<file path="src/rtl/idivn_pkg.sv">
// Shared types and result constants for the idivn restoring divider.
package idivn_pkg;

  typedef enum logic [1:0] {
    S_IDLE = 2'd0,
    S_ITER = 2'd1,
    S_FIX  = 2'd2
  } state_t;

  // Fill bits for quot/rem when the quotient is unrepresentable or divisor is zero.
  localparam logic OVF_QUOT_BIT = 1'b1;
  localparam logic OVF_REM_BIT  = 1'b0;

endpackage

</file>
<file path="src/rtl/idivn_step.sv">
// One restoring-division step: shift in a dividend bit, trial subtract, emit a quotient bit.
module idivn_step #(
  parameter int WIDTH = 8
) (
  input  logic [WIDTH-1:0] i_part,
  input  logic             i_bit,
  input  logic [WIDTH-1:0] i_div,
  output logic [WIDTH-1:0] o_part,
  output logic             o_qbit
);

  logic [WIDTH:0]   w_shift;
  logic [WIDTH-1:0] w_sub;

  assign w_shift = {i_part, i_bit};
  // Low bits suffice: whenever the subtract is taken the difference is below i_div.
  assign w_sub   = w_shift[WIDTH-1:0] - i_div;
  assign o_qbit  = (w_shift >= {1'b0, i_div});
  assign o_part  = o_qbit ? w_sub : w_shift[WIDTH-1:0];

endmodule

</file>
<file path="src/rtl/idivn.sv">
// Sequential 2W/W restoring divider, one quotient bit per cycle.
// Signed operation is compiled in only when IDIVN_SIGNED_EN is defined.
module idivn
  import idivn_pkg::*;
#(
  parameter int WIDTH = 8
) (
  input  logic                 clk,
  input  logic                 rst,
  input  logic                 go,
  input  logic                 sgn,
  input  logic [2*WIDTH-1:0]   dividend,
  input  logic [WIDTH-1:0]     divisor,
  output logic                 busy,
  output logic                 done,
  output logic [WIDTH-1:0]     quot,
  output logic [WIDTH-1:0]     rem,
  output logic                 overflow,
  output logic                 div0,
  output logic [1:0]           o_dbg_state
);

  localparam int CW = $clog2(WIDTH + 1);

  state_t           r_state, w_state_nxt;
  logic [CW-1:0]    r_cnt;
  logic [WIDTH-1:0] r_div, r_lo, r_part, r_q, r_quot, r_rem;
  logic             r_ovf_hi, r_div0, r_ovf, r_dz, r_done;

  logic [2*WIDTH-1:0] w_mag_dvd;
  logic [WIDTH-1:0]   w_mag_dvs;
  logic [WIDTH-1:0]   w_step_part, w_fix_quot, w_fix_rem;
  logic               w_step_q, w_fix_ovf;

`ifdef IDIVN_SIGNED_EN
  logic r_sgn, r_neg_q, r_neg_r;
  logic w_dvd_neg, w_dvs_neg, w_sgn_ovf;

  assign w_dvd_neg = sgn & dividend[2*WIDTH-1];
  assign w_dvs_neg = sgn & divisor[WIDTH-1];
  assign w_mag_dvd = w_dvd_neg ? -dividend : dividend;
  assign w_mag_dvs = w_dvs_neg ? -divisor : divisor;

  // A negative result may reach -2^(W-1); a positive one stops at 2^(W-1)-1.
  assign w_sgn_ovf  = r_sgn & r_q[WIDTH-1] & (~r_neg_q | (|r_q[WIDTH-2:0]));
  assign w_fix_ovf  = r_ovf_hi | r_div0 | w_sgn_ovf;
  assign w_fix_quot = r_neg_q ? -r_q : r_q;
  assign w_fix_rem  = r_neg_r ? -r_part : r_part;

  always_ff @(posedge clk) begin
    if (rst) begin
      r_sgn   <= 1'b0;
      r_neg_q <= 1'b0;
      r_neg_r <= 1'b0;
    end else if (r_state == S_IDLE && go) begin
      r_sgn   <= sgn;
      r_neg_q <= w_dvd_neg ^ w_dvs_neg;
      r_neg_r <= w_dvd_neg;
    end
  end
`else
  logic w_unused_sgn;

  assign w_unused_sgn = sgn;
  assign w_mag_dvd    = dividend;
  assign w_mag_dvs    = divisor;
  assign w_fix_ovf    = r_ovf_hi | r_div0;
  assign w_fix_quot   = r_q;
  assign w_fix_rem    = r_part;
`endif

  idivn_step #(.WIDTH(WIDTH)) u_step (
    .i_part (r_part),
    .i_bit  (r_lo[WIDTH-1]),
    .i_div  (r_div),
    .o_part (w_step_part),
    .o_qbit (w_step_q)
  );

  always_comb begin
    w_state_nxt = r_state;
    unique case (r_state)
      S_IDLE:  if (go) w_state_nxt = S_ITER;
      S_ITER:  if (r_cnt == CW'(WIDTH)) w_state_nxt = S_FIX;
      S_FIX:   w_state_nxt = S_IDLE;
      default: w_state_nxt = S_IDLE;
    endcase
  end

  always_ff @(posedge clk) begin
    if (rst) r_state <= S_IDLE;
    else     r_state <= w_state_nxt;
  end

  // ITER cycle 0 performs the high-half range check; cycles 1..WIDTH each retire one quotient bit.
  always_ff @(posedge clk) begin
    if (rst) begin
      r_cnt    <= '0;
      r_div    <= '0;
      r_lo     <= '0;
      r_part   <= '0;
      r_q      <= '0;
      r_ovf_hi <= 1'b0;
      r_div0   <= 1'b0;
      r_quot   <= '0;
      r_rem    <= '0;
      r_ovf    <= 1'b0;
      r_dz     <= 1'b0;
      r_done   <= 1'b0;
    end else begin
      r_done <= 1'b0;
      case (r_state)
        S_IDLE: begin
          if (go) begin
            r_part <= w_mag_dvd[2*WIDTH-1:WIDTH];
            r_lo   <= w_mag_dvd[WIDTH-1:0];
            r_div  <= w_mag_dvs;
            r_div0 <= (divisor == '0);
            r_cnt  <= '0;
            r_q    <= '0;
          end
        end
        S_ITER: begin
          r_cnt <= r_cnt + CW'(1);
          if (r_cnt == '0) begin
            r_ovf_hi <= (r_part >= r_div);
          end else begin
            r_part <= w_step_part;
            r_lo   <= {r_lo[WIDTH-2:0], 1'b0};
            r_q    <= {r_q[WIDTH-2:0], w_step_q};
          end
        end
        S_FIX: begin
          r_done <= 1'b1;
          r_ovf  <= w_fix_ovf;
          r_dz   <= r_div0;
          r_quot <= w_fix_ovf ? {WIDTH{OVF_QUOT_BIT}} : w_fix_quot;
          r_rem  <= w_fix_ovf ? {WIDTH{OVF_REM_BIT}}  : w_fix_rem;
        end
        default: ;
      endcase
    end
  end

  assign busy        = (r_state != S_IDLE);
  assign done        = r_done;
  assign quot        = r_quot;
  assign rem         = r_rem;
  assign overflow    = r_ovf;
  assign div0        = r_dz;
  assign o_dbg_state = r_state;

endmodule

</file>
<file path="config.mk">
export PLATFORM = asap7
export DESIGN_NAME = idivn
export DESIGN_NICKNAME = d
export VERILOG_FILES = /design/src/rtl/idivn_pkg.sv /design/src/rtl/idivn_step.sv /design/src/rtl/idivn.sv
export SDC_FILE = /design/constraint.sdc
export NUM_CORES = 1
export LEC_CHECK = 0
export BUFFER_PORTS_ARGS = -buffer_cell BUFx2_ASAP7_75t_R
export CAP_MARGIN = 20
export CELL_PAD_IN_SITES_DETAIL_PLACEMENT = 0
export CELL_PAD_IN_SITES_GLOBAL_PLACEMENT = 1
export CORE_MARGIN = 2
export CORE_UTILIZATION = 50
export CORNER = BC
export DETAILED_ROUTE_END_ITERATION = 10
export PLACE_DENSITY_LB_ADDON = 0.1
export SETUP_SLACK_MARGIN = 40.0
export SYNTH_ARGS = -nofsm -noshare
export SYNTH_HDL_FRONTEND = slang
export SYNTH_HIERARCHICAL = 1
export SYNTH_MINIMUM_KEEP_SIZE = 0
export SYNTH_SLANG_ARGS = --single-unit
</file>
<file path="constraint.sdc">
# times in ps, capacitances in fF
create_clock -name clk -period 500 [get_ports clk]
set_clock_uncertainty 10 [all_clocks]
set_input_delay 75 -clock clk [delete_from_list [all_inputs] [get_ports clk]]
set_output_delay 75 -clock clk [all_outputs]
set_load 2 [all_outputs]
</file>
==> metrics.txt, run 1 <==
number of clock sinks seen by CTS=59; Period minus WS final=319 ps; M4 wire length=83 µm; Pre-Repair DR Iteration Count=3; buffer and inverter count on the worst path=1; Rel. slew slack=0.498; mean instance size in the synthesized netlist=0.129 µm²; Mapped Area=49.4 µm²; switching power of the nets=149 µW; iteration-0 DRC count of the detailed router=114; Worst-Skew Late Latency=45 ps; via count of the first global-routing pass=2,998; CP Class=register to register; # IOs=50; type of origin of the critical path=register; RSZ-0062 raised after global routing=no; wl on M2=431 µm; outcome=finished clean; area of the placeable core=96.1 µm²; DRC viols=0; Worst path top cell family by delay=compound AO/OA/AOI/OAI gates; Critical-path top delay cell=DFFHQNx1; Max H-tree Level=3; total congestion overflow after global routing=0; Die Outline Area=194 µm²; Initial Utilization=0.515; setup slack after layout=181 ps; Hold Path Class=register to register; CTS tree=built; top fanout value on the critical path=8; quantity of hold-fixing buffers added after cts=0; most used cells in the layout excluding fill and tap cells=INVx1, DFFHQNx1, BUFx2; post-route fraction of the period consumed by the critical path=0.637; power density over the cells=9210 nW/µm²; clock-pin transition on the worst setup and hold timing paths=23 ps; Area growth syn-to-layout=11.0%; commonest register cell after synthesis=DFFHQNx1; required time at the worst-slack endpoint=534 ps; overall die height=13.9 µm; Wirelength per Cell=1.95 µm; register share of total power=0.394; final hold violation count=0; total of fill cells in the finished design=552; part of the total power dissipated in the clock network=0.307; switching fraction of total power=0.294; Setup TNS Final=0 ps; ratio of cells with drive above 1 in the final layout=0.403; Fmax achieved=3140 MHz; syn_nets=411; endpoint class of the critical path=register; Total Routed Length=962 µm; chip width=13.9 µm; most common cell after layout, fill and taps aside=INVx1; number of unique standard cell types used by synthesis=41; # Max-Cap Violations=0; count of final max-slew check failures=0; routed wire length on M3=413 µm; pre-CTS WS=177 ps; global-route usage over all layers=0.0603; overall power after layout=505 µW; Power Internal=356 µW; Leak Pwr=0.0338 µW; RD Place Congestion=0.560; number of port buffers=48; diode insertion count for antenna repair=0; largest net degree at the start of global routing=31; total number of yosys warnings=33; wire length of the first global-routing pass=1.53 mm; Post-Synthesis Cells=382; async set-reset flop share out of synthesis=0; hold slack final=25.2 ps; number of setup violations in the final report=0; row count=36; buffer levels on the longest clock path=2; sequential-to-total area share from yosys stat=0.348; peak supply drop=3.07 mV; ANT nets after route=0; critical path's most frequent cell=OA211x2; Vias per Instance=6.81; number of setup buffers added after CTS=0; clock root buffer=BUFx2; number of gates resized after cts=0; number of flip-flops and latches in the synthesized netlist=59; number of buffers created by CTS=9; Comb power frac=0.300; data arrival time of the worst path=352 ps; # nets final=447; Detailed Place HPWL=731 µm; actual transition at the worst max-transition pin=161 ps; routed vias=3,365; ordered cell list for the critical path=INVx1 > XNOR2x1 > OA211x2 > OA31x2 > OA21x2 > OR2x2 > AO21x2 > AND3x1 > AO21x1 > OR3x1 > OA211x2; max incr delay on CP=53 ps
## flip-flops by register name, summed over array words and instances, names as in the netlist
register,flops
r_cnt,4
r_ovf_hi,1
quot,8
rem,8
r_div,8
overflow,1
done,1
r_part,8
r_q,8
r_div0,1
r_lo,8
o_dbg_state,2
div0,1
## metrics by stage
stage               instance area [µm²]   util  std cells
floorplan                          49.4      -        382
global placement                   53.0  0.551        479
detailed placement                 53.0  0.551        479
CTS                                54.9  0.571        494
global route                       54.9  0.571        494
finish                             54.9  0.571        494
## layer usage
metal / share of wire / global-route usage / vias up
M1: - / - / 1373
M2: 0.45 / 0.145 / 1801
M3: 0.43 / 0.106 / 161
M4: 0.086 / 0.0262 / 30
M5: 0.035 / 0.0183 / 0
M6: 0 / 0 / 0
M7: 0 / 0 / -
## synth_stat cells, types with 2 or more instances
cell	n	area [µm²]
AO21x1	26	2.27
INVx2	2	0.117
AO31x2	2	0.467
OA211x2	31	3.62
AOI211x1	8	1.40
AO22x1	2	0.262
OA21x2	13	1.33
XNOR2x2	11	1.76
BUFx6f	5	0.729
MAJx2	7	0.919
DFFHQNx1	59	17.2
BUFx3	2	0.175
NOR2x1	5	0.437
AND2x2	16	1.40
AO21x2	2	0.204
OAI22x1	15	2.19
OA31x2	2	0.437
OR2x2	11	0.962
BUFx2	16	1.17
OR4x1	4	0.408
OAI21x1	10	1.17
AND3x1	12	1.05
OR3x1	15	1.31
XNOR2x1	2	0.350
INVx1	62	2.71
NAND2x1	18	1.57
XOR2x2	5	0.802
AOI221x1	3	0.612
NOR3x1	4	0.642
## kinds of logic after synthesis
family                   count (synthesis)  share of synthesized area
AND/OR/NAND/NOR                         91                      0.176
buffers and inverters                   88                      0.101
flip-flops                              59                      0.348
adder cells (fa/ha/maj)                  8                     0.0227
AO/OA/AOI/OAI                          118                      0.294
XOR/XNOR                                18                     0.0590
## final timing paths
kind,startpoint,cells after the start,slack [ps],endpoint
min,quot[0],1,25,quot[0]
min reg2reg,quot[0],1,25,quot[0]
max reg2reg,r_part[2],11,181,r_part[6]
max,r_part[2],11,181,r_part[6]
## cell type report
type	instances	area, µm²	share of cell area
Multi-Input combinational cell	235	27.3	0.497
Sequential cell	59	17.2	0.314
Timing Repair Buffer	48	3.50	0.0638
Inverter	65	2.90	0.0529
Tap cell	72	2.10	0.0383
Clock buffer	14	1.79	0.0327
Clock inverter	1	0.102	0.00186
## worst register-to-register path, stage delays in order (launching register included)
cell and delay (ps):
DFFHQNx1 53, INVx1 27, XNOR2x1 21, OA211x2 28
OA31x2 26, OA21x2 30, OR2x2 30, AO21x2 21
AND3x1 12, AO21x1 16, OR3x1 20, OA211x2 25
## power groups by stage
stage          Sequential [µW]  Clock [µW]  Combinational, µW
6_report                   199         155                151
5_1_grt                    200         162                158
4_1_cts                    199         157                152
3_5_place_dp               206           0                152
3_3_place_gp               206           0                151
2_1_floorplan              204           0                146
(Power assumes the default switching activity.)
==> run 2: changes to the inputs <==
--- a/config.mk
+++ b/config.mk
@@ -10,7 +10,7 @@
 export CELL_PAD_IN_SITES_DETAIL_PLACEMENT = 0
 export CELL_PAD_IN_SITES_GLOBAL_PLACEMENT = 1
 export CORE_MARGIN = 2
-export CORE_UTILIZATION = 50
+export CORE_UTILIZATION = 46
 export CORNER = BC
 export DETAILED_ROUTE_END_ITERATION = 10
 export PLACE_DENSITY_LB_ADDON = 0.1
==> constraint.sdc (replaced) <==
# times in ps, capacitances in fF
create_clock -name clk -period 310 [get_ports clk]
set_clock_uncertainty 10 [all_clocks]
set_input_delay 46.5 -clock clk [delete_from_list [all_inputs] [get_ports clk]]
set_output_delay 46.5 -clock clk [all_outputs]
set_load 2 [all_outputs]
==> run 2 against run 1 <==
Effect of this change:
- via count up 6.9%
- largest cell class unchanged
- hold slack lost 11 ps
- combinational power is 96% higher
- core utilization up 0.75 points
- maximum frequency is 11% higher
- sequential cell count stayed put
==> metrics.txt, run 2 (synthesized netlist as in run 1, its figures left out) <==
overall die height=14.4 µm; actual transition at the worst max-transition pin=133 ps; diode insertion count for antenna repair=0; number of port buffers=48; CP Class=register to register; type of origin of the critical path=register; Setup TNS Final=0 ps; r2r startpoint=r_lo[7]; Min-Delay Endpoint=r_lo[0]; CTS tree=built; Pre-Repair DR Iteration Count=4; post-route fraction of the period consumed by the critical path=0.924; top routing layer in use=M5; largest net degree at the start of global routing=18; Total Routed Length=1.05 mm; Die Outline Area=206 µm²; endpoint class of the critical path=register; post-route non-filler standard cell count=543; clock root buffer=BUFx2; wl on M2=469 µm; Vias per Instance=6.62; Reg-to-Reg End=r_part[6]; total congestion overflow after global routing=0; area of all placed cells without fillers=59.3 µm²; flop-to-flop setup slack=24 ps; # Max-Cap Violations=0; placed cell count=502; # IOs=50; Wirelength per Cell=1.93 µm; outcome=finished clean; Max H-tree Level=3; area of the placeable core=102 µm²; quantity of hold-fixing buffers added after cts=0; most common cell after layout, fill and taps aside=DFFHQNx1; Rel. slew slack=0.583; number of clock sinks seen by CTS=59; global-route usage over all layers=0.0618; clock-pin transition on the worst setup and hold timing paths=25 ps; required time at the worst-slack endpoint=345 ps; routed wire length on M3=465 µm; # nets final=493; Period minus WS final=286 ps; Detailed Place HPWL=771 µm; Hold Startpoint=dividend[0]; hold depth=3; total of fill cells in the finished design=575; chip width=14.4 µm; most used cells in the layout excluding fill and tap cells=DFFHQNx1, BUFx2, INVx1; DRC viols=0; peak supply drop=6.99 mV; Fmax achieved=3490 MHz; ANT nets after route=0; via count of the first global-routing pass=3,400; final hold violation count=0; ratio of cells with drive above 1 in the final layout=0.490; Cell Area, Placed=54.9 µm²; routed vias=3,597; number of buffers created by CTS=9; top fanout value on the critical path=2; pre-CTS WS=9.26 ps; RD Place Congestion=0.545; final design utilization=0.579; power density over the cells=14,700 nW/µm²; data arrival time of the worst path=321 ps; setup slack after layout=23.5 ps; Hold Path Class=input port to register; row count=37; Worst-Skew Late Latency=46 ps; count of final max-slew check failures=0; Leak Pwr=0.0380 µW; number of setup violations in the final report=0; iteration-0 DRC count of the detailed router=86; RSZ-0062 raised after global routing=yes; count of cells along the worst register-to-register path=14; Area growth syn-to-layout=20.0%; buffer levels on the longest clock path=2; Initial Utilization=0.482; wire length of the first global-routing pass=1.69 mm; M4 wire length=80 µm
[run 2: cell count changes in the layout (fill, tap and decap cells not counted)]
| cell | before | now |
|---|---|---|
| BUFx4f | 2 | 1 |
| INVx3 | 1 | 2 |
| AND2x4 | 1 | 2 |
| INVx1 | 62 | 50 |
| BUFx3 | 0 | 45 |
| AO21x2 | 2 | 3 |
| AO21x1 | 26 | 25 |
| AND2x2 | 16 | 15 |
| INVx5 | 1 | 2 |
| BUFx6f | 0 | 1 |
| INVx2 | 2 | 14 |
[run 2: worst max-delay path by stage]
| stage | start | endpoint | slack (ps) | cells after the start |
|---|---|---|---|---|
| finish | r_lo[7] | r_part[6] | 24 | 14 |
| global route | r_lo[7] | r_part[6] | 13 | 14 |
| CTS | r_lo[7] | r_part[6] | 26 | 14 |
| detailed placement | r_lo[7] | r_part[4] | 9 | 13 |
| global placement | r_lo[7] | r_part[4] | 10 | 13 |
| floorplan | r_part[2] | r_part[5] | 12 | 13 |
[run 2: stage by stage]
| step | total power, µW | hold slack (ps) |
|---|---|---|
| after floorplan | 565 | 24.0 |
| after global placement | 593 | 24.7 |
| after detailed placement | 594 | 25.0 |
| after CTS | 865 | 13.2 |
| after global routing | 897 | 11.6 |
| final | 873 | 14.5 |
[run 2: routing by layer]
layer / track usage / vias up
M1: - / 1467
M2: 0.149 / 1926
M3: 0.110 / 172
M4: 0.0222 / 32
M5: 0.0200 / 0
M6: 0 / 0
M7: 0 / -
[run 2: what timing repair did]
| item | CTS | global route |
|---|---|---|
| gates resized for setup | 12 | 0 |
| setup buffers | 18 | 7 |
| endpoints found under the setup margin | 8 | 8 |
| pin swaps | 12 | 18 |
[run 2: critical path, cell delays in order, from the launching register on]
cell and delay, ps:
DFFHQNx1 43, INVx2 10, INVx2 7, AND2x4 15, FAx1 23, BUFx3 20
AO21x1 13, AOI221x1 13, OR3x1 23, XNOR2x2 18, AO21x2 17, AND3x1 12
AO21x1 15, OR3x1 18, OA211x2 27
[run 2: final cells by class]
cell class / count / area, µm² / share of cell area
inverter: 65 / 3.08 / 0.0519
timing repair buffer: 94 / 7.58 / 0.128
sequential: 59 / 17.2 / 0.290
clock inverter: 3 / 0.277 / 0.00467
clock buffer: 13 / 1.68 / 0.0283
multi-input combinational: 235 / 27.3 / 0.461
tap: 74 / 2.16 / 0.0364
[run 2: report_power, final]
part	internal, µW	total, µW	switching [µW]
sequential	305	317	11.2
combinational	162	296	134
clock	140	261	121
==> run 3: changes to the inputs <==
--- a/config.mk
+++ b/config.mk
@@ -5,6 +5,7 @@
 export SDC_FILE = /design/constraint.sdc
 export NUM_CORES = 1
 export LEC_CHECK = 0
+export ABC_AREA = 1
 export BUFFER_PORTS_ARGS = -buffer_cell BUFx2_ASAP7_75t_R
 export CAP_MARGIN = 20
 export CELL_PAD_IN_SITES_DETAIL_PLACEMENT = 0
==> run 3 against run 2 <==
Effect of this change:
- global-route usage is 0.18 points lower
- total power is 16% higher
- maximum frequency is 9.0% higher
- core utilization is 1.6 points lower
- clock power is 21% higher
- via count is 5.4% higher
- sequential share of layout area is 2.2 points lower
- count of clock-buffer cells in the layout is 1 higher
- final cell count is 12% higher
- critical path depth is 2 lower
- critical path type unchanged
==> metrics.txt, run 3 <==
outcome=finished clean; ratio of cells with drive above 1 in the final layout=0.333; simple logic cell fraction of the synthesized area=0.313; routed vias=3,791; total of fill cells in the finished design=647; via count of the first global-routing pass=3,542; Worst-Skew Late Latency=47 ps; Hold Path Class=input port to register; mean instance size in the synthesized netlist=0.120 µm²; footprint of the flip-flops and latches=17.2 µm²; total congestion overflow after global routing=0; RSZ-0062 raised after global routing=yes; adder-cell share of the synthesized area=0.00370; commonest register cell after synthesis=DFFHQNx1; area fraction of the dominant cell type after synthesis=0.312; number of unique standard cell types used by synthesis=29; post-synthesis xor/xnor area fraction=0.0466; actual transition at the worst max-transition pin=99.5 ps; Initial Utilization=0.482; Leak Pwr=0.0401 µW; most instantiated cells after synthesis=INVx1, DFFHQNx1, NOR2x1; top cells by area, synth=DFFHQNx1, NOR2x1, NAND2x1; most used cells in the layout excluding fill and tap cells=INVx1, NOR2x1, DFFHQNx1; overall die height=14.9 µm; RD Place Congestion=0.559; clock root buffer=BUFx4; row count=39; Post-Synthesis Cells=459; number of setup violations in the final report=0; buffer levels on the longest clock path=2; post-route fraction of the period consumed by the critical path=0.848; # IOs=50; Mapped Area=55.1 µm²; final hold violation count=0; type of origin of the critical path=register; CP Class=register to register; cell taking the most area after synthesis=DFFHQNx1; number of buffers created by CTS=9; Max H-tree Level=3; iteration-0 DRC count of the detailed router=51; required time at the worst-slack endpoint=338 ps; # nets final=555; Rel. slew slack=0.689; total number of yosys warnings=33; wire length of the first global-routing pass=1.74 mm; Vias per Instance=6.22; number of port buffers=48; data arrival time of the worst path=291 ps; Total Routed Length=1.08 mm; ANT nets after route=0; chip width=14.9 µm; Pre-Repair DR Iteration Count=4; CTS tree=built; cell with the most instances after synthesis=INVx1; Period minus WS final=263 ps; syn_nets=488; Setup TNS Final=0 ps; number of clock sinks seen by CTS=59; peak supply drop=4.79 mV; diode insertion count for antenna repair=0; compound-gate portion of the synthesized area=0.230; Area growth syn-to-layout=16.6%; largest family of logic cells by synthesized area=simple AND/OR/NAND/NOR gates; global-route usage over all layers=0.0600; largest net degree at the start of global routing=28; Wirelength per Cell=1.78 µm; endpoint class of the critical path=register; hold slack final=5.25 ps; async set-reset flop share out of synthesis=0; count of final max-slew check failures=0; Fmax achieved=3800 MHz; Detailed Place HPWL=851 µm; Die Outline Area=223 µm²; area of the placeable core=114 µm²; DRC viols=0; number of flip-flops and latches in the synthesized netlist=59; footprint of the multi-input gates=32.8 µm²; # Max-Cap Violations=0; most common cell after layout, fill and taps aside=INVx1; power density over the cells=15,800 nW/µm²; sequential-to-total area share from yosys stat=0.312; top fanout value on the critical path=6; clock-pin transition on the worst setup and hold timing paths=16 ps
-- run 3: cell count changes after synthesis, moves of 14 or more --
| cell | change |
|---|---|
| AOI21x1 | +25 |
| NAND2x1 | +38 |
| NOR2x1 | +53 |
| NOR2x2 | +25 |
| OA211x2 | -31 |
| OAI22x1 | -14 |
| OR3x1 | -14 |
-- run 3: timing repair --
action                     in CTS  in global routing
pin swaps                       1                  1
setup buffers                   4                  4
resized for setup               3                  3
hold endpoints to repair        0                  0
hold buffers                    0                  0
setup endpoints to repair       8                  8
-- run 3: worst paths after layout --
check             cells after the start  slack, ps       start         to
setup / recovery                     12         47   r_part[1]  r_part[4]
hold / removal                        2          5  divisor[3]   r_div[3]
setup reg to reg                     12         47   r_part[1]  r_part[4]
hold reg to reg                       1         27        div0       div0
-- run 3: per-layer routing --
layer | vias up | routed length [µm] | part of all wire | GRT usage
M7 | - | 0 | 0 | 0
M6 | 0 | 0 | 0 | 0
M5 | 0 | 22 | 0.020 | 0.0140
M4 | 35 | 108 | 0.10 | 0.0313
M3 | 141 | 490 | 0.45 | 0.111
M2 | 2026 | 460 | 0.43 | 0.137
M1 | 1589 | - | - | -
-- run 3: cells by family (layout without fill, tap and decap cells) --
kind of cell,Yosys count,after routing
AO/OA/AOI/OAI,120,120
XOR/XNOR,16,16
adder cells (fa/ha/maj),1,1
buffers and inverters,92,164
flip-flops,59,59
AND/OR/NAND/NOR,171,171
-- run 3: power breakdown --
part | internal [µW] | switching [µW]
Sequential | 308 | 13.9
Clock | 194 | 122
Combinational | 161 | 215
Total | 663 | 350
-- run 3: worst max-delay path: stages, from the launching register on --
cell and delay, ps:
DFFHQNx1 50, INVx2 21, XNOR2x2 32, NAND3x1 16, NOR3x2 20, NOR2x2 15
BUFx6f 18, NAND2x1 9, OAI21x1 7, AND3x1 19, AO21x1 16, NOR2x2 10
NOR2x2 8
-- run 3: cell type report --
cell class              count  share of cell area
well taps                  78              0.0354
repair buffers             74              0.0935
clock buffers              14              0.0345
flip-flops and latches     59               0.268
multi-input cells         308               0.511
clock inverters             2             0.00340
inverters                  74              0.0538
-- run 3: stage by stage --
step	setup slack, ps	utilization	std cells	instance area, µm²	total power [µW]
5_1_grt	37.2	0.562	609	64.2	1040
6_report	47.1	0.562	609	64.2	1010
2_1_floorplan	41.0	-	459	55.2	653
4_1_cts	42.2	0.558	605	63.7	1010
3_3_place_gp	21.1	0.532	585	60.8	683
3_5_place_dp	19.4	0.532	585	60.8	685
